<file path="config.mk">
export PLATFORM = ihp-sg13g2
export DESIGN_NAME = imem_loader_flat
export DESIGN_NICKNAME = d
export VERILOG_FILES = /design/src/rtl/imem_loader_pkg.sv /design/src/rtl/imem_loader_if.sv /design/src/rtl/imem_loader_word_assembler.sv /design/src/rtl/imem_loader.sv /design/src/flat_wrapper.sv
export SDC_FILE = /design/constraint.sdc
export NUM_CORES = 1
export LEC_CHECK = 0
export BUFFER_PORTS_ARGS = -buffer_cell sg13g2_buf_2
export CAP_MARGIN = 20
export CORE_ASPECT_RATIO = 0.6
export CORE_MARGIN = 24
export CORE_UTILIZATION = 35
export CTS_CLUSTER_SIZE = 6
export DETAILED_ROUTE_END_ITERATION = 16
export PLACE_DENSITY = 0.55
export SETUP_SLACK_MARGIN = 0.4
export SLEW_MARGIN = 20
export SYNTH_ARGS = -nofsm -noshare
export SYNTH_HDL_FRONTEND = slang
export SYNTH_SLANG_ARGS = --single-unit
</file>
<file path="constraint.sdc">
create_clock -name clk -period 1.5 [get_ports clk]
set_input_delay 0.3 -clock clk [delete_from_list [all_inputs] [get_ports clk]]
set_output_delay 0.3 -clock clk [all_outputs]
set_load 0.02 [all_outputs]
</file>
<file path="src/rtl/imem_loader_pkg.sv">
// ---------------------------------------------------------------------------
// imem_loader_pkg
// Shared types and constants for the boot-time instruction-memory loader.
//   loader_state_t : loader FSM state encoding
//   HDR_BYTES      : bytes in the little-endian word-count header
//   BYTES_PER_WORD : stream bytes packed into one instruction word
//   byte_idx_t     : index of a byte lane within an instruction word
// Optional feature macro: IMEM_LOADER_CHECKSUM_EN (adds the CHECK state).
// ---------------------------------------------------------------------------
package imem_loader_pkg;

  localparam int HDR_BYTES      = 2;
  localparam int BYTES_PER_WORD = 4;

  typedef logic [$clog2(BYTES_PER_WORD)-1:0] byte_idx_t;

  // Encodings are pinned so the default and checksum builds agree on every
  // state they share.
  typedef enum logic [2:0] {
    IDLE    = 3'd0,
    HDR_LO  = 3'd1,
    HDR_HI  = 3'd2,
    PAYLOAD = 3'd3,
    WRITE   = 3'd4,
`ifdef IMEM_LOADER_CHECKSUM_EN
    CHECK   = 3'd5,
`endif
    DONE    = 3'd6,
    ERROR   = 3'd7
  } loader_state_t;

endpackage

</file>
<file path="src/rtl/imem_loader_if.sv">
// ---------------------------------------------------------------------------
// imem_loader_if
// Bundles the byte-stream handshake and the instruction-memory write bus.
//   byte_valid / byte_data / byte_ready : source -> loader byte stream
//   imem_we / imem_addr / imem_wdata    : loader -> instruction memory
// Modports:
//   master : the loader (consumes the stream, drives the memory bus)
//   slave  : the environment (drives the stream, observes the memory bus)
// ---------------------------------------------------------------------------
interface imem_loader_if #(
  parameter int WIDTH = 32,
  parameter int AW    = 6
);

  logic             byte_valid;
  logic [7:0]       byte_data;
  logic             byte_ready;
  logic             imem_we;
  logic [AW-1:0]    imem_addr;
  logic [WIDTH-1:0] imem_wdata;

  modport master (
    input  byte_valid, byte_data,
    output byte_ready, imem_we, imem_addr, imem_wdata
  );

  modport slave (
    output byte_valid, byte_data,
    input  byte_ready, imem_we, imem_addr, imem_wdata
  );

endinterface

</file>
<file path="src/rtl/imem_loader_word_assembler.sv">
// ---------------------------------------------------------------------------
// word_assembler
// Packs a little-endian byte stream into instruction words.
//   clk, rst  : clock, asynchronous active-low reset
//   clear     : drop any partial word and restart at byte lane 0
//   push      : byte_in is consumed this cycle
//   byte_in   : stream byte
//   word_out  : assembled word (complete the cycle after the 4th push)
//   word_full : this push supplies the last byte of the word
// ---------------------------------------------------------------------------
module word_assembler
  import imem_loader_pkg::*;
#(
  parameter int WIDTH = 32
) (
  input  logic             clk,
  input  logic             rst,
  input  logic             clear,
  input  logic             push,
  input  logic [7:0]       byte_in,
  output logic [WIDTH-1:0] word_out,
  output logic             word_full
);

  byte_idx_t        byte_idx;
  logic [WIDTH-1:0] shift_q;

  // Bytes enter at the top and shift down, so after four pushes the first
  // byte sits in bits [7:0].
  always_ff @(posedge clk or negedge rst) begin
    if (!rst) begin
      byte_idx <= '0;
      shift_q  <= '0;
    end else if (clear) begin
      byte_idx <= '0;
      shift_q  <= '0;
    end else if (push) begin
      byte_idx <= byte_idx + byte_idx_t'(1);
      shift_q  <= {byte_in, shift_q[WIDTH-1:8]};
    end
  end

  assign word_out  = shift_q;
  assign word_full = push && (byte_idx == byte_idx_t'(BYTES_PER_WORD - 1));

endmodule

</file>
<file path="src/rtl/imem_loader.sv">
// ---------------------------------------------------------------------------
// imem_loader
// Boot-time loader: reads a 16-bit little-endian word count, then packs the
// following bytes into words written to instruction memory from address 0.
// Holds the core in reset while a session is in progress or has failed.
// Ports:
//   clk, rst    : clock, asynchronous active-low reset
//   start       : one-cycle request to begin a session (IDLE/DONE/ERROR)
//   bus         : byte stream in, instruction-memory write bus out
//   core_hold   : keep core in reset
//   busy        : session in progress
//   done, error : sticky outcome of the last session
//   word_count  : words written in the current or last session
// Optional feature macro: IMEM_LOADER_CHECKSUM_EN -- a trailing byte must
// equal the XOR of all payload bytes for the session to succeed.
// ---------------------------------------------------------------------------
module imem_loader
  import imem_loader_pkg::*;
#(
  parameter  int WIDTH      = 32,
  parameter  int DEPTH_IMEM = 64,
  localparam int AW         = $clog2(DEPTH_IMEM)
) (
  input  logic          clk,
  input  logic          rst,
  input  logic          start,
  imem_loader_if.master bus,
  output logic          core_hold,
  output logic          busy,
  output logic          done,
  output logic          error,
  output logic [AW:0]   word_count
);

  localparam logic [AW:0] COUNT_ONE = {{AW{1'b0}}, 1'b1};

  loader_state_t    state_q, state_d;
  logic             ready_state;
  logic             xfer;
  logic             start_ok;
  logic [7:0]       hdr_lo_q;
  logic [15:0]      hdr_val;
  logic             hdr_bad;
  logic [AW:0]      n_words_q;
  logic             more_words;
  logic [AW-1:0]    last_addr_q;
  logic [WIDTH-1:0] last_wdata_q;
  logic [WIDTH-1:0] word_out;
  logic             word_full;
`ifdef IMEM_LOADER_CHECKSUM_EN
  logic [7:0]       csum_q;
`endif

`ifdef IMEM_LOADER_CHECKSUM_EN
  assign ready_state = (state_q == HDR_LO) || (state_q == HDR_HI) ||
                       (state_q == PAYLOAD) || (state_q == CHECK);
`else
  assign ready_state = (state_q == HDR_LO) || (state_q == HDR_HI) ||
                       (state_q == PAYLOAD);
`endif

  assign xfer     = bus.byte_valid && ready_state;
  assign start_ok = start && ((state_q == IDLE) || (state_q == DONE) ||
                              (state_q == ERROR));

  // The header is judged in the same cycle its high byte arrives.
  assign hdr_val    = {bus.byte_data, hdr_lo_q};
  assign hdr_bad    = (hdr_val == 16'd0) || (hdr_val > 16'(DEPTH_IMEM));
  assign more_words = (word_count + COUNT_ONE) < n_words_q;

  word_assembler #(.WIDTH(WIDTH)) u_asm (
    .clk       (clk),
    .rst       (rst),
    .clear     (start_ok),
    .push      (xfer && (state_q == PAYLOAD)),
    .byte_in   (bus.byte_data),
    .word_out  (word_out),
    .word_full (word_full)
  );

  always_ff @(posedge clk or negedge rst) begin
    if (!rst) state_q <= IDLE;
    else      state_q <= state_d;
  end

  // Next state and all status/bus outputs decode from the current state.
  // Outside WRITE the memory bus replays the last word written.
  always_comb begin
    state_d        = state_q;
    bus.byte_ready = ready_state;
    bus.imem_we    = 1'b0;
    bus.imem_addr  = last_addr_q;
    bus.imem_wdata = last_wdata_q;
    core_hold      = 1'b0;
    busy           = 1'b0;
    done           = 1'b0;
    error          = 1'b0;
    case (state_q)
      IDLE: begin
        if (start_ok) state_d = HDR_LO;
      end
      HDR_LO: begin
        core_hold = 1'b1;
        busy      = 1'b1;
        if (xfer) state_d = HDR_HI;
      end
      HDR_HI: begin
        core_hold = 1'b1;
        busy      = 1'b1;
        if (xfer) state_d = hdr_bad ? ERROR : PAYLOAD;
      end
      PAYLOAD: begin
        core_hold = 1'b1;
        busy      = 1'b1;
        if (word_full) state_d = WRITE;
      end
      WRITE: begin
        core_hold      = 1'b1;
        busy           = 1'b1;
        bus.imem_we    = 1'b1;
        bus.imem_addr  = word_count[AW-1:0];
        bus.imem_wdata = word_out;
`ifdef IMEM_LOADER_CHECKSUM_EN
        state_d = more_words ? PAYLOAD : CHECK;
`else
        state_d = more_words ? PAYLOAD : DONE;
`endif
      end
`ifdef IMEM_LOADER_CHECKSUM_EN
      CHECK: begin
        core_hold = 1'b1;
        busy      = 1'b1;
        if (xfer) state_d = (bus.byte_data == csum_q) ? DONE : ERROR;
      end
`endif
      DONE: begin
        done = 1'b1;
        if (start_ok) state_d = HDR_LO;
      end
      ERROR: begin
        error     = 1'b1;
        core_hold = 1'b1;
        if (start_ok) state_d = HDR_LO;
      end
      default: state_d = IDLE;
    endcase
  end

  // Header capture, word counting and the held copy of the last write.
  always_ff @(posedge clk or negedge rst) begin
    if (!rst) begin
      hdr_lo_q     <= '0;
      n_words_q    <= '0;
      word_count   <= '0;
      last_addr_q  <= '0;
      last_wdata_q <= '0;
    end else begin
      if (start_ok) word_count <= '0;
      if (xfer && (state_q == HDR_LO)) hdr_lo_q <= bus.byte_data;
      if (xfer && (state_q == HDR_HI)) n_words_q <= hdr_val[AW:0];
      if (state_q == WRITE) begin
        word_count   <= word_count + COUNT_ONE;
        last_addr_q  <= word_count[AW-1:0];
        last_wdata_q <= word_out;
      end
    end
  end

`ifdef IMEM_LOADER_CHECKSUM_EN
  // Running XOR over payload bytes only; the header is not included.
  always_ff @(posedge clk or negedge rst) begin
    if (!rst) begin
      csum_q <= '0;
    end else if (start_ok) begin
      csum_q <= '0;
    end else if (xfer && (state_q == PAYLOAD)) begin
      csum_q <= csum_q ^ bus.byte_data;
    end
  end
`endif

endmodule

</file>
<file path="src/flat_wrapper.sv">
// flat-port wrapper written by rule: the top's interface ports become plain ports
module imem_loader_flat import imem_loader_pkg::*;
#(
  parameter  int WIDTH      = 32,
  parameter  int DEPTH_IMEM = 64,
  localparam int AW         = $clog2(DEPTH_IMEM)
)
  (clk, rst, start, core_hold, busy, done, error, word_count, bus_byte_valid, bus_byte_data, bus_byte_ready, bus_imem_we, bus_imem_addr, bus_imem_wdata);
  imem_loader_if #(.WIDTH(WIDTH), .AW((6))) bus_i ();
  input  logic clk;
  input  logic rst;
  input  logic start;
  output logic core_hold;
  output logic busy;
  output logic done;
  output logic error;
  output logic [AW:0] word_count;
  input wire logic [$bits(bus_i.byte_valid)-1:0] bus_byte_valid;
  input wire logic [$bits(bus_i.byte_data)-1:0] bus_byte_data;
  output wire logic [$bits(bus_i.byte_ready)-1:0] bus_byte_ready;
  output wire logic [$bits(bus_i.imem_we)-1:0] bus_imem_we;
  output wire logic [$bits(bus_i.imem_addr)-1:0] bus_imem_addr;
  output wire logic [$bits(bus_i.imem_wdata)-1:0] bus_imem_wdata;
  assign bus_i.byte_valid = bus_byte_valid;
  assign bus_i.byte_data = bus_byte_data;
  assign bus_byte_ready = bus_i.byte_ready;
  assign bus_imem_we = bus_i.imem_we;
  assign bus_imem_addr = bus_i.imem_addr;
  assign bus_imem_wdata = bus_i.imem_wdata;
  imem_loader #(.WIDTH(WIDTH), .DEPTH_IMEM(DEPTH_IMEM)) u_core (.clk(clk), .rst(rst), .start(start), .bus(bus_i), .core_hold(core_hold), .busy(busy), .done(done), .error(error), .word_count(word_count));
endmodule
</file>
==> flow_metrics.tcl, run 1 <==
set metrics [dict create \
    status "complete, but fails checks" \
    violations "fanout limit" \
    row_count 30 \
    drv_fanout 1 \
    diodes 0 \
    start_kind "flop" \
    r2r_slack_ns 0.24 \
    synth_area_um2 7860 \
    cts_tree "done" \
    tap_cells 0 \
    clock_path_buffers 2 \
    hold_viol_final 0 \
    n_fill_cell 1246 \
    maxSlewHeadroom 0.873 \
    grt_overflow 0 \
    antenna_found_initial 0 \
    wl_um 16000 \
    fin_skew_ns 0.00418 \
    ir_drop_v 0.00740 \
    gp_congestion 0.502 \
    die_area_um2 39600 \
    tns_ns 0 \
    worstMarginPinSlew_ns 0.318 \
    grt_max_degree 17 \
    critPathRequiredTime_ns 1.20 \
    root_buffer "buf_8" \
    layout-drive-gt1-share 0.276 \
    clk_pin_slew_worst_paths_ns 0.03 \
    yosys.area.top_type_share 0.604 \
    fin_util 0.478 \
    synth_nets 410 \
    setup_viol 0 \
    powerDensity_nw_per_um2 936 \
    yosys.cell_types.count 32 \
    vias 3340 \
    dr.first_iter.drc_count 144 \
    drcViolationCount 0 \
    wl_per_cell_um 28.2 \
    whs_endpoint "u_core.u_asm.word_out[31]" \
    ys_seq_elements 97 \
    yosysWarningCount 1 \
    grtUsageTotal 0.0562 \
    synth_area_per_cell_um2 19.8 \
    hold_class "input port to flop" \
    htreeDepth 4 \
    leakagePower_nw 799 \
    grt_pass1_wl_um 25200 \
    path_class "flop to output pin" \
    clock_latency_ns 0.30 \
    hp-start "bus_byte_data[7]" \
    synth_top_area_cell "dfrbpq_1" \
    fmaxAchievable_mhz 714 \
    crit_fanout 7 \
    setup.worst_path.end_class "output pin" \
    finalCriticalPeriod_ns 1.40 \
    grt_setup_unrepaired "yes" \
    hold_depth 3 \
    ios 63 \
    fin_crit_sh 0.933 \
    start_util 0.358 \
    ys_seq_area_frac 0.604 \
    core_area_um2 21900 \
    netlist_instances 398 \
    final_nets 567 \
    cts_buffers 17 \
    yosys-top-cells-area "dfrbpq_1 60%, mux2_1 11%, nand2_1 7.2%" \
    dr.pass1.iters 4 \
    port_buffers 62 \
    die_x_um 242 \
    cap_violations 0 \
    syn_to_final_growth_pct 33.5 \
    clock-sinks 97 \
    arrival_ns 1.10 \
    maxSlewViolCount 0 \
    r2r-start "u_core.word_count[2]" \
    worstRegToRegCells 9 \
    grt_pass1_vias 3715 \
    r2r-end "u_core.state_q[2]" \
    antenna_left 0 \
    via_per_inst 5.88 \
    fp.dieH_um 164 \
    dp_hpwl_um 12200 \
]
metrics by stage:
step	power (mW)	setup slack [ns]	instances	instance area [um^2]	hold WS (ns)
after floorplan	6.08	0.250	398	7950	0.271
final	9.82	0.100	568	10500	0.188
after CTS	9.68	0.0857	556	10200	0.174
after detailed placement	6.81	0.140	496	8690	0.288
after global routing	10.3	0.0202	568	10500	0.167
after global placement	6.78	0.137	496	8690	0.284
cell usage after synthesis, drive strengths merged:
cell type  count
xnor2          5
nand2         78
nor4           4
dfrbpq        97
nand4          5
and4           1
o21ai         23
inv           11
a21o           4
a221oi         3
or4            1
xor2           2
nor3           4
or3            1
nor2          14
nand3b         2
and2           2
nand3          8
or2            1
nor2b          3
and3           4
nand2b         3
mux2          47
a21oi         44
a22oi          5
buf           26
what timing repair did:
action | CTS | global route
hold buffers | 0 | 0
pin swaps | 15 | 9
resized for setup | 63 | 35
endpoints found under the setup margin | 104 | 100
setup buffers | 28 | 12
power by group:
part	internal [mW]	switching [mW]	total, mW
logic	1.40	1.23	2.63
clock network	1.63	0.814	2.44
registers	4.47	0.280	4.75
cell families after synthesis:
group | Yosys count | synth area share
simple gates | 131 | 0.139
flops | 97 | 0.604
compound gates | 79 | 0.0969
mux | 47 | 0.108
buf+inv | 37 | 0.0383
xor+xnor | 7 | 0.0129
critical path: stages (launching register included):
cell	delay, ns
dfrbpq_2	0.19
nor2_2	0.08
nand2_2	0.08
buf_8	0.11
buf_4	0.10
mux2_1	0.16
buf_8	0.09
sequential cells by signal (all words and copies together), names as in the netlist:
| register | count |
|---|---|
| u_core.last_wdata_q | 32 |
| u_core.u_asm.word_out | 32 |
| u_core.hdr_lo_q | 8 |
| u_core.n_words_q | 7 |
| u_core.word_count | 7 |
| u_core.last_addr_q | 6 |
| u_core.state_q | 3 |
| u_core.u_asm.byte_idx | 2 |
layout by cell type (no fill, tap or decap), types with 4 or more instances in the layout:
cell type / Yosys / routed
dfrbpq_1: 97 / 88
nand2_1: 78 / 76
buf_2: 7 / 64
buf_1: 16 / 56
a21oi_1: 43 / 42
mux2_1: 47 / 41
buf_8: 2 / 36
inv_1: 11 / 24
o21ai_1: 23 / 23
buf_16: 0 / 17
nor2_1: 14 / 11
dfrbpq_2: 0 / 9
nand3_1: 8 / 8
buf_4: 1 / 8
mux2_2: 0 / 6
xnor2_1: 5 / 5
a22oi_1: 5 / 5
nand4_1: 5 / 5
a21o_1: 4 / 4
final cells by class:
class | count | area (um^2) | share of cell area
clock inverters | 15 | 81.6 | 0.00778
clock buffers | 17 | 749 | 0.0714
repair buffers | 164 | 1970 | 0.188
multi-input cells | 264 | 2860 | 0.272
inverters | 11 | 67.1 | 0.00640
flip-flops and latches | 97 | 4770 | 0.454
layer usage:
metal   wire length (um)  part of all wire  global-route usage  vias up
Metal1                 -                 -                   -     1776
Metal2              7850              0.49               0.124     1540
Metal3              8100              0.51               0.103       24
Metal4                73            0.0046                   0        0
Metal5                 0                 0                   0        -
worst max-delay path by stage:
stage                          from                       end  slack (ns)  cells past startpoint
6_report          u_core.state_q[1]         bus_imem_wdata[1]         0.1                      6
5_1_grt           u_core.state_q[1]         bus_imem_wdata[2]        0.02                      6
4_1_cts           u_core.state_q[0]        bus_imem_wdata[24]        0.09                      6
3_5_place_dp         bus_byte_valid  u_core.u_asm.word_out[3]        0.14                      7
3_3_place_gp         bus_byte_valid  u_core.u_asm.word_out[6]        0.14                      7
2_1_floorplan  u_core.word_count[2]         u_core.state_q[0]        0.25                      9
(Power assumes the default switching activity.)
==> run 2: changes to the inputs <==
- REMOVE_ABC_BUFFERS: unset -> 1
==> run 2 against run 1 <==
Against the previous run:
- sequential power barely moved
- the run still ends with fanout limit unresolved
- clock skew is 0.0031 ns higher
- worst setup slack got worse by 0.055 ns
- non-clock buffer count is 25 higher
==> flow_metrics.tcl, run 2 (synthesized netlist as in run 1, its figures left out) <==
set metrics [dict create \
    via_per_inst 5.85 \
    diodes 0 \
    whs_endpoint "u_core.u_asm.word_out[29]" \
    critPathRequiredTime_ns 1.20 \
    dp_hpwl_um 11600 \
    finalCriticalPeriod_ns 1.45 \
    cp_cell_sequence "nor2_2 > nand2_2 > buf_8 > buf_8 > inv_8 > nand2_2 > o21ai_1 > buf_2" \
    antenna_left 0 \
    final_common_cell "dfrbpq_1" \
    fin_area_um2 11600 \
    leakagePower_nw 768 \
    dr.pass1.iters 5 \
    path_class "flop to output pin" \
    port_buffers 62 \
    wl_per_cell_um 28.1 \
    arrival_ns 1.15 \
    place_area_um2 8670 \
    maxSlewViolCount 0 \
    grt_pass1_wl_um 25200 \
    row_count 30 \
    grt_setup_unrepaired "yes" \
    crit_fanout 7 \
    fp.dieH_um 164 \
    hp-start "bus_byte_data[5]" \
    maxSlewHeadroom 0.905 \
    slowest_stage "dfrbpq_2" \
    ir_drop_v 0.0105 \
    max_stage_delay_ns 0.19 \
    clock_path_buffers 2 \
    r2r-start "u_core.state_q[0]" \
    ios 63 \
    die_x_um 242 \
    cts_hold_buf 0 \
    r2r_slack_ns 0.10 \
    hold_class "input port to flop" \
    core_area_um2 21900 \
    grt_max_degree 17 \
    final_nets 592 \
    antenna_found_initial 0 \
    worstRegToRegCells 15 \
    worstMarginPinSlew_ns 0.238 \
    grt_pass1_vias 3733 \
    grtUsageTotal 0.0561 \
    drcViolationCount 0 \
    tap_cells 0 \
    root_buffer "buf_8" \
    final_cell_mix "87 x dfrbpq_1, 75 x nand2_1, 72 x buf_1" \
    r2r-end "u_core.last_addr_q[2]" \
    fin_skew_ns 0.00727 \
    die_area_um2 39600 \
    wl_um 16700 \
    hold_depth 3 \
    fin_cells 593 \
    setup.worst_path.end_class "output pin" \
    powerDensity_nw_per_um2 920 \
    clk_pin_slew_worst_paths_ns 0.03 \
    clock_latency_ns 0.30 \
    htreeDepth 4 \
    cap_violations 0 \
    cts_buffers 17 \
    setup_viol 0 \
    grt_overflow 0 \
    syn_to_final_growth_pct 47.0 \
    status "complete, but fails checks" \
    start_kind "flop" \
    cts_tree "done" \
    fmaxAchievable_mhz 687 \
    layout-drive-gt1-share 0.341 \
    gp_congestion 0.501 \
    fin_crit_sh 0.970 \
    dr.first_iter.drc_count 106 \
    hold_viol_final 0 \
    start_util 0.358 \
    dp_cells 494 \
    clock-sinks 97 \
    violations "fanout limit" \
    drv_fanout 1 \
    vias 3472 \
]
-- run 2: repair_timing --
action | CTS | global route
resized for setup | 96 | 95
pin swaps | 15 | 19
cloned | 0 | 0
endpoints found under the setup margin | 104 | 103
setup buffers | 44 | 23
-- run 2: worst max path at each step --
stage	cells past startpoint	start	end
after floorplan	5	u_core.state_q[0]	bus_imem_addr[0]
after global placement	6	u_core.state_q[0]	bus_imem_wdata[18]
after detailed placement	8	u_core.word_count[2]	u_core.state_q[0]
after CTS	6	u_core.state_q[1]	bus_imem_wdata[17]
after global routing	8	u_core.state_q[0]	bus_imem_addr[0]
final	8	u_core.state_q[0]	bus_imem_addr[0]
-- run 2: worst max-delay path, delay by kind of cell (launching register included) --
kind	cells	cell delay [ns]
AND/OR/NAND/NOR	3	0.22
buffers and inverters	4	0.37
flip-flops	1	0.19
AO/OA/AOI/OAI	1	0.07
-- run 2: layout make-up --
| class | instances | area, um^2 |
|---|---|---|
| timing repair buffer | 189 | 2830 |
| inverter | 11 | 78.0 |
| clock buffer | 17 | 749 |
| multi-input combinational | 264 | 3040 |
| sequential | 97 | 4770 |
| fill | 1153 | 10400 |
| clock inverter | 15 | 81.6 |
-- run 2: power by group --
group | internal (mW) | switching (mW)
combinational | 2.00 | 1.44
clock | 1.63 | 0.804
sequential | 4.47 | 0.277
-- run 2: stage by stage --
| stage | util | TNS, ns | worst slack (ns) | power, mW | hold WS (ns) |
|---|---|---|---|---|---|
| after CTS | 0.479 | 0 | 0.0836 | 9.95 | 0.188 |
| final | 0.527 | 0 | 0.0453 | 10.6 | 0.203 |
| after detailed placement | 0.395 | 0 | 0.104 | 6.79 | 0.289 |
| after floorplan | - | -45.34 | -0.991 | 5.98 | 0.271 |
| after global placement | 0.395 | 0 | 0.185 | 6.75 | 0.287 |
| after global routing | 0.527 | -0.135 | -0.0680 | 11.1 | 0.182 |
-- run 2: layer usage --
metal | vias up | global-route usage | wire [um]
Metal1 | 1827 | - | -
Metal4 | 2 | 0.000564 | 340
Metal3 | 58 | 0.102 | 8180
Metal5 | - | 0 | 3
Metal2 | 1585 | 0.124 | 8150
==> run 3: changes to the inputs <==
- CORE_ASPECT_RATIO: 0.6 -> unset
- RECOVER_POWER: unset -> 25
==> run 3 against run 2 <==
Against the previous run:
- the run still ends with fanout limit unresolved
- clock power hardly changed
- register-to-register slack better by 0.02 ns
- core utilization is 1.0 points lower
- first-iteration DRC count is 66% higher
- flip-flop and latch count stayed put
- clock skew is 0.0025 ns lower
- via count is 2.0% higher
- cell area is 1.3% lower
- wire length is 0.71% lower
- fmax is 0.81% lower
- highest routed layer unchanged
==> flow_metrics.tcl, run 3 (synthesized netlist as in run 1, its figures left out) <==
set metrics [dict create \
    cts_tree "done" \
    cp.buffers_inverters 4 \
    violations "fanout limit" \
    grt_overflow 0 \
    maxSlewViolCount 0 \
    hp-start "bus_byte_data[7]" \
    leakagePower_nw 778 \
    multiInputGateArea_um2 3070 \
    gp_congestion 0.482 \
    hold_depth 3 \
    die_area_um2 39200 \
    antenna_left 0 \
    pwr-share-clk 0.230 \
    hold_viol_final 0 \
    final_nets 591 \
    grt_pass1_vias 3703 \
    root_buffer "buf_8" \
    crit_fanout 6 \
    row_count 39 \
    setup_viol 0 \
    tns_ns 0 \
    worstRegToRegCells 16 \
    htreeDepth 4 \
    p_sw_frac 0.238 \
    p_int_mw 8.01 \
    cp_common_cell "buf_8" \
    tap_cells 0 \
    seq_area_um2 4770 \
    path_delay_family "buffers and inverters" \
    via_per_inst 5.98 \
    antenna_found_initial 0 \
    dr.pass1.iters 4 \
    totalPowerFinal_mw 10.5 \
    grt_pass1_wl_um 25000 \
    clk_pin_slew_worst_paths_ns 0.03 \
    p_seq_frac 0.452 \
    place_area_um2 8730 \
    ios 63 \
    whs_ns 0.191 \
    grtUsageTotal 0.0564 \
    r2r-end "u_core.last_addr_q[0]" \
    final_common_cell "dfrbpq_1" \
    cap_violations 0 \
    wl_per_cell_um 28.0 \
    comb_power_share 0.318 \
    fin_skew_ns 0.00480 \
    p_sw_mw 2.51 \
    arrival_ns 1.17 \
    drcViolationCount 0 \
    core_area_um2 22100 \
    hold_class "input port to flop" \
    final_cell_mix "89 x dfrbpq_1, 79 x buf_1, 75 x nand2_1" \
    diodes 0 \
    fin_util 0.517 \
    max_stage_delay_ns 0.19 \
    clock-sinks 97 \
    n_fill_cell 1198 \
    start_util 0.356 \
    vias 3540 \
    finalCriticalPeriod_ns 1.47 \
    whs_endpoint "u_core.u_asm.word_out[31]" \
    status "complete, but fails checks" \
    wl_um 16600 \
    ir_drop_v 0.0102 \
    powerDensity_nw_per_um2 922 \
    dp_hpwl_um 11400 \
    clock_path_buffers 2 \
    cp_cell_sequence "nor2_2 > nand2_2 > buf_1 > buf_8 > buf_8 > mux2_1 > buf_8" \
    port_buffers 62 \
    layout_setup_ws_ns 0.0334 \
    fin_crit_sh 0.978 \
    cp.depth 7 \
    layout-drive-gt1-share 0.329 \
    cts_buffers 17 \
    start_kind "flop" \
    dr.first_iter.drc_count 176 \
    syn_to_final_growth_pct 45.1 \
    fmaxAchievable_mhz 682 \
    fin_area_um2 11400 \
    die_x_um 198 \
    slowest_stage "dfrbpq_2" \
    grt_max_degree 17 \
    r2r-start "u_core.state_q[0]" \
    path_class "flop to output pin" \
    fin_cells 592 \
    grtUsagemetal3 0.0859 \
    r2r_slack_ns 0.12 \
    pre_cts_ws_ns 0.0982 \
    metal4_usage 0 \
    critPathRequiredTime_ns 1.20 \
    metal2_usage 0.146 \
    busiest_layer "Metal2" \
    setup.worst_path.end_class "output pin" \
    maxSlewHeadroom 0.899 \
    drv_fanout 1 \
    clock_latency_ns 0.30 \
    worstMarginPinSlew_ns 0.254 \
    fp.dieH_um 198 \
    dp_cells 500 \
    grt_setup_unrepaired "yes" \
]
==> run 3: area by class of cell <==
type / instances / share of cell area
clock buffers: 17 / 0.0657
clock inverters: 15 / 0.00716
inverters: 11 / 0.00684
multi-input cells: 264 / 0.269
flip-flops and latches: 97 / 0.418
repair buffers: 188 / 0.234
==> run 3: layer usage <==
metal,vias to the layer above,wire (um),part of all wire
Metal3,67,7030,0.42
Metal5,-,18,0.0011
Metal4,2,348,0.021
Metal1,1835,-,-
Metal2,1636,9170,0.55
==> run 3: how the worst max path moves through the flow <==
stage	from	endpoint	slack (ns)
after floorplan	u_core.state_q[0]	bus_imem_addr[0]	-0.99
after global placement	u_core.word_count[1]	u_core.state_q[0]	0.13
after detailed placement	u_core.word_count[2]	u_core.state_q[0]	0.1
after CTS	u_core.state_q[1]	bus_imem_wdata[22]	0.09
after global routing	u_core.state_q[0]	bus_imem_wdata[9]	-0.03
final	u_core.state_q[0]	bus_imem_wdata[22]	0.03
==> run 3: worst min-delay path: stages <==
cell and delay (ns):
buf_2 0.07, nand2_1 0.04, a21oi_2 0.05
==> run 3: timing repair <==
action	CTS	global route
endpoints found under the setup margin	96	98
setup buffers	39	21
hold buffers	0	0
pin swaps	12	26
resized for setup	100	89
==> run 3: power by group through the flow <==
stage / sequential, mW / clock, mW / combinational, mW
floorplan: 4.73 / 0 / 1.25
global placement: 4.75 / 0 / 2.02
detailed placement: 4.76 / 0 / 2.04
CTS: 4.74 / 2.47 / 2.77
global route: 4.81 / 2.57 / 3.59
finish: 4.75 / 2.42 / 3.35
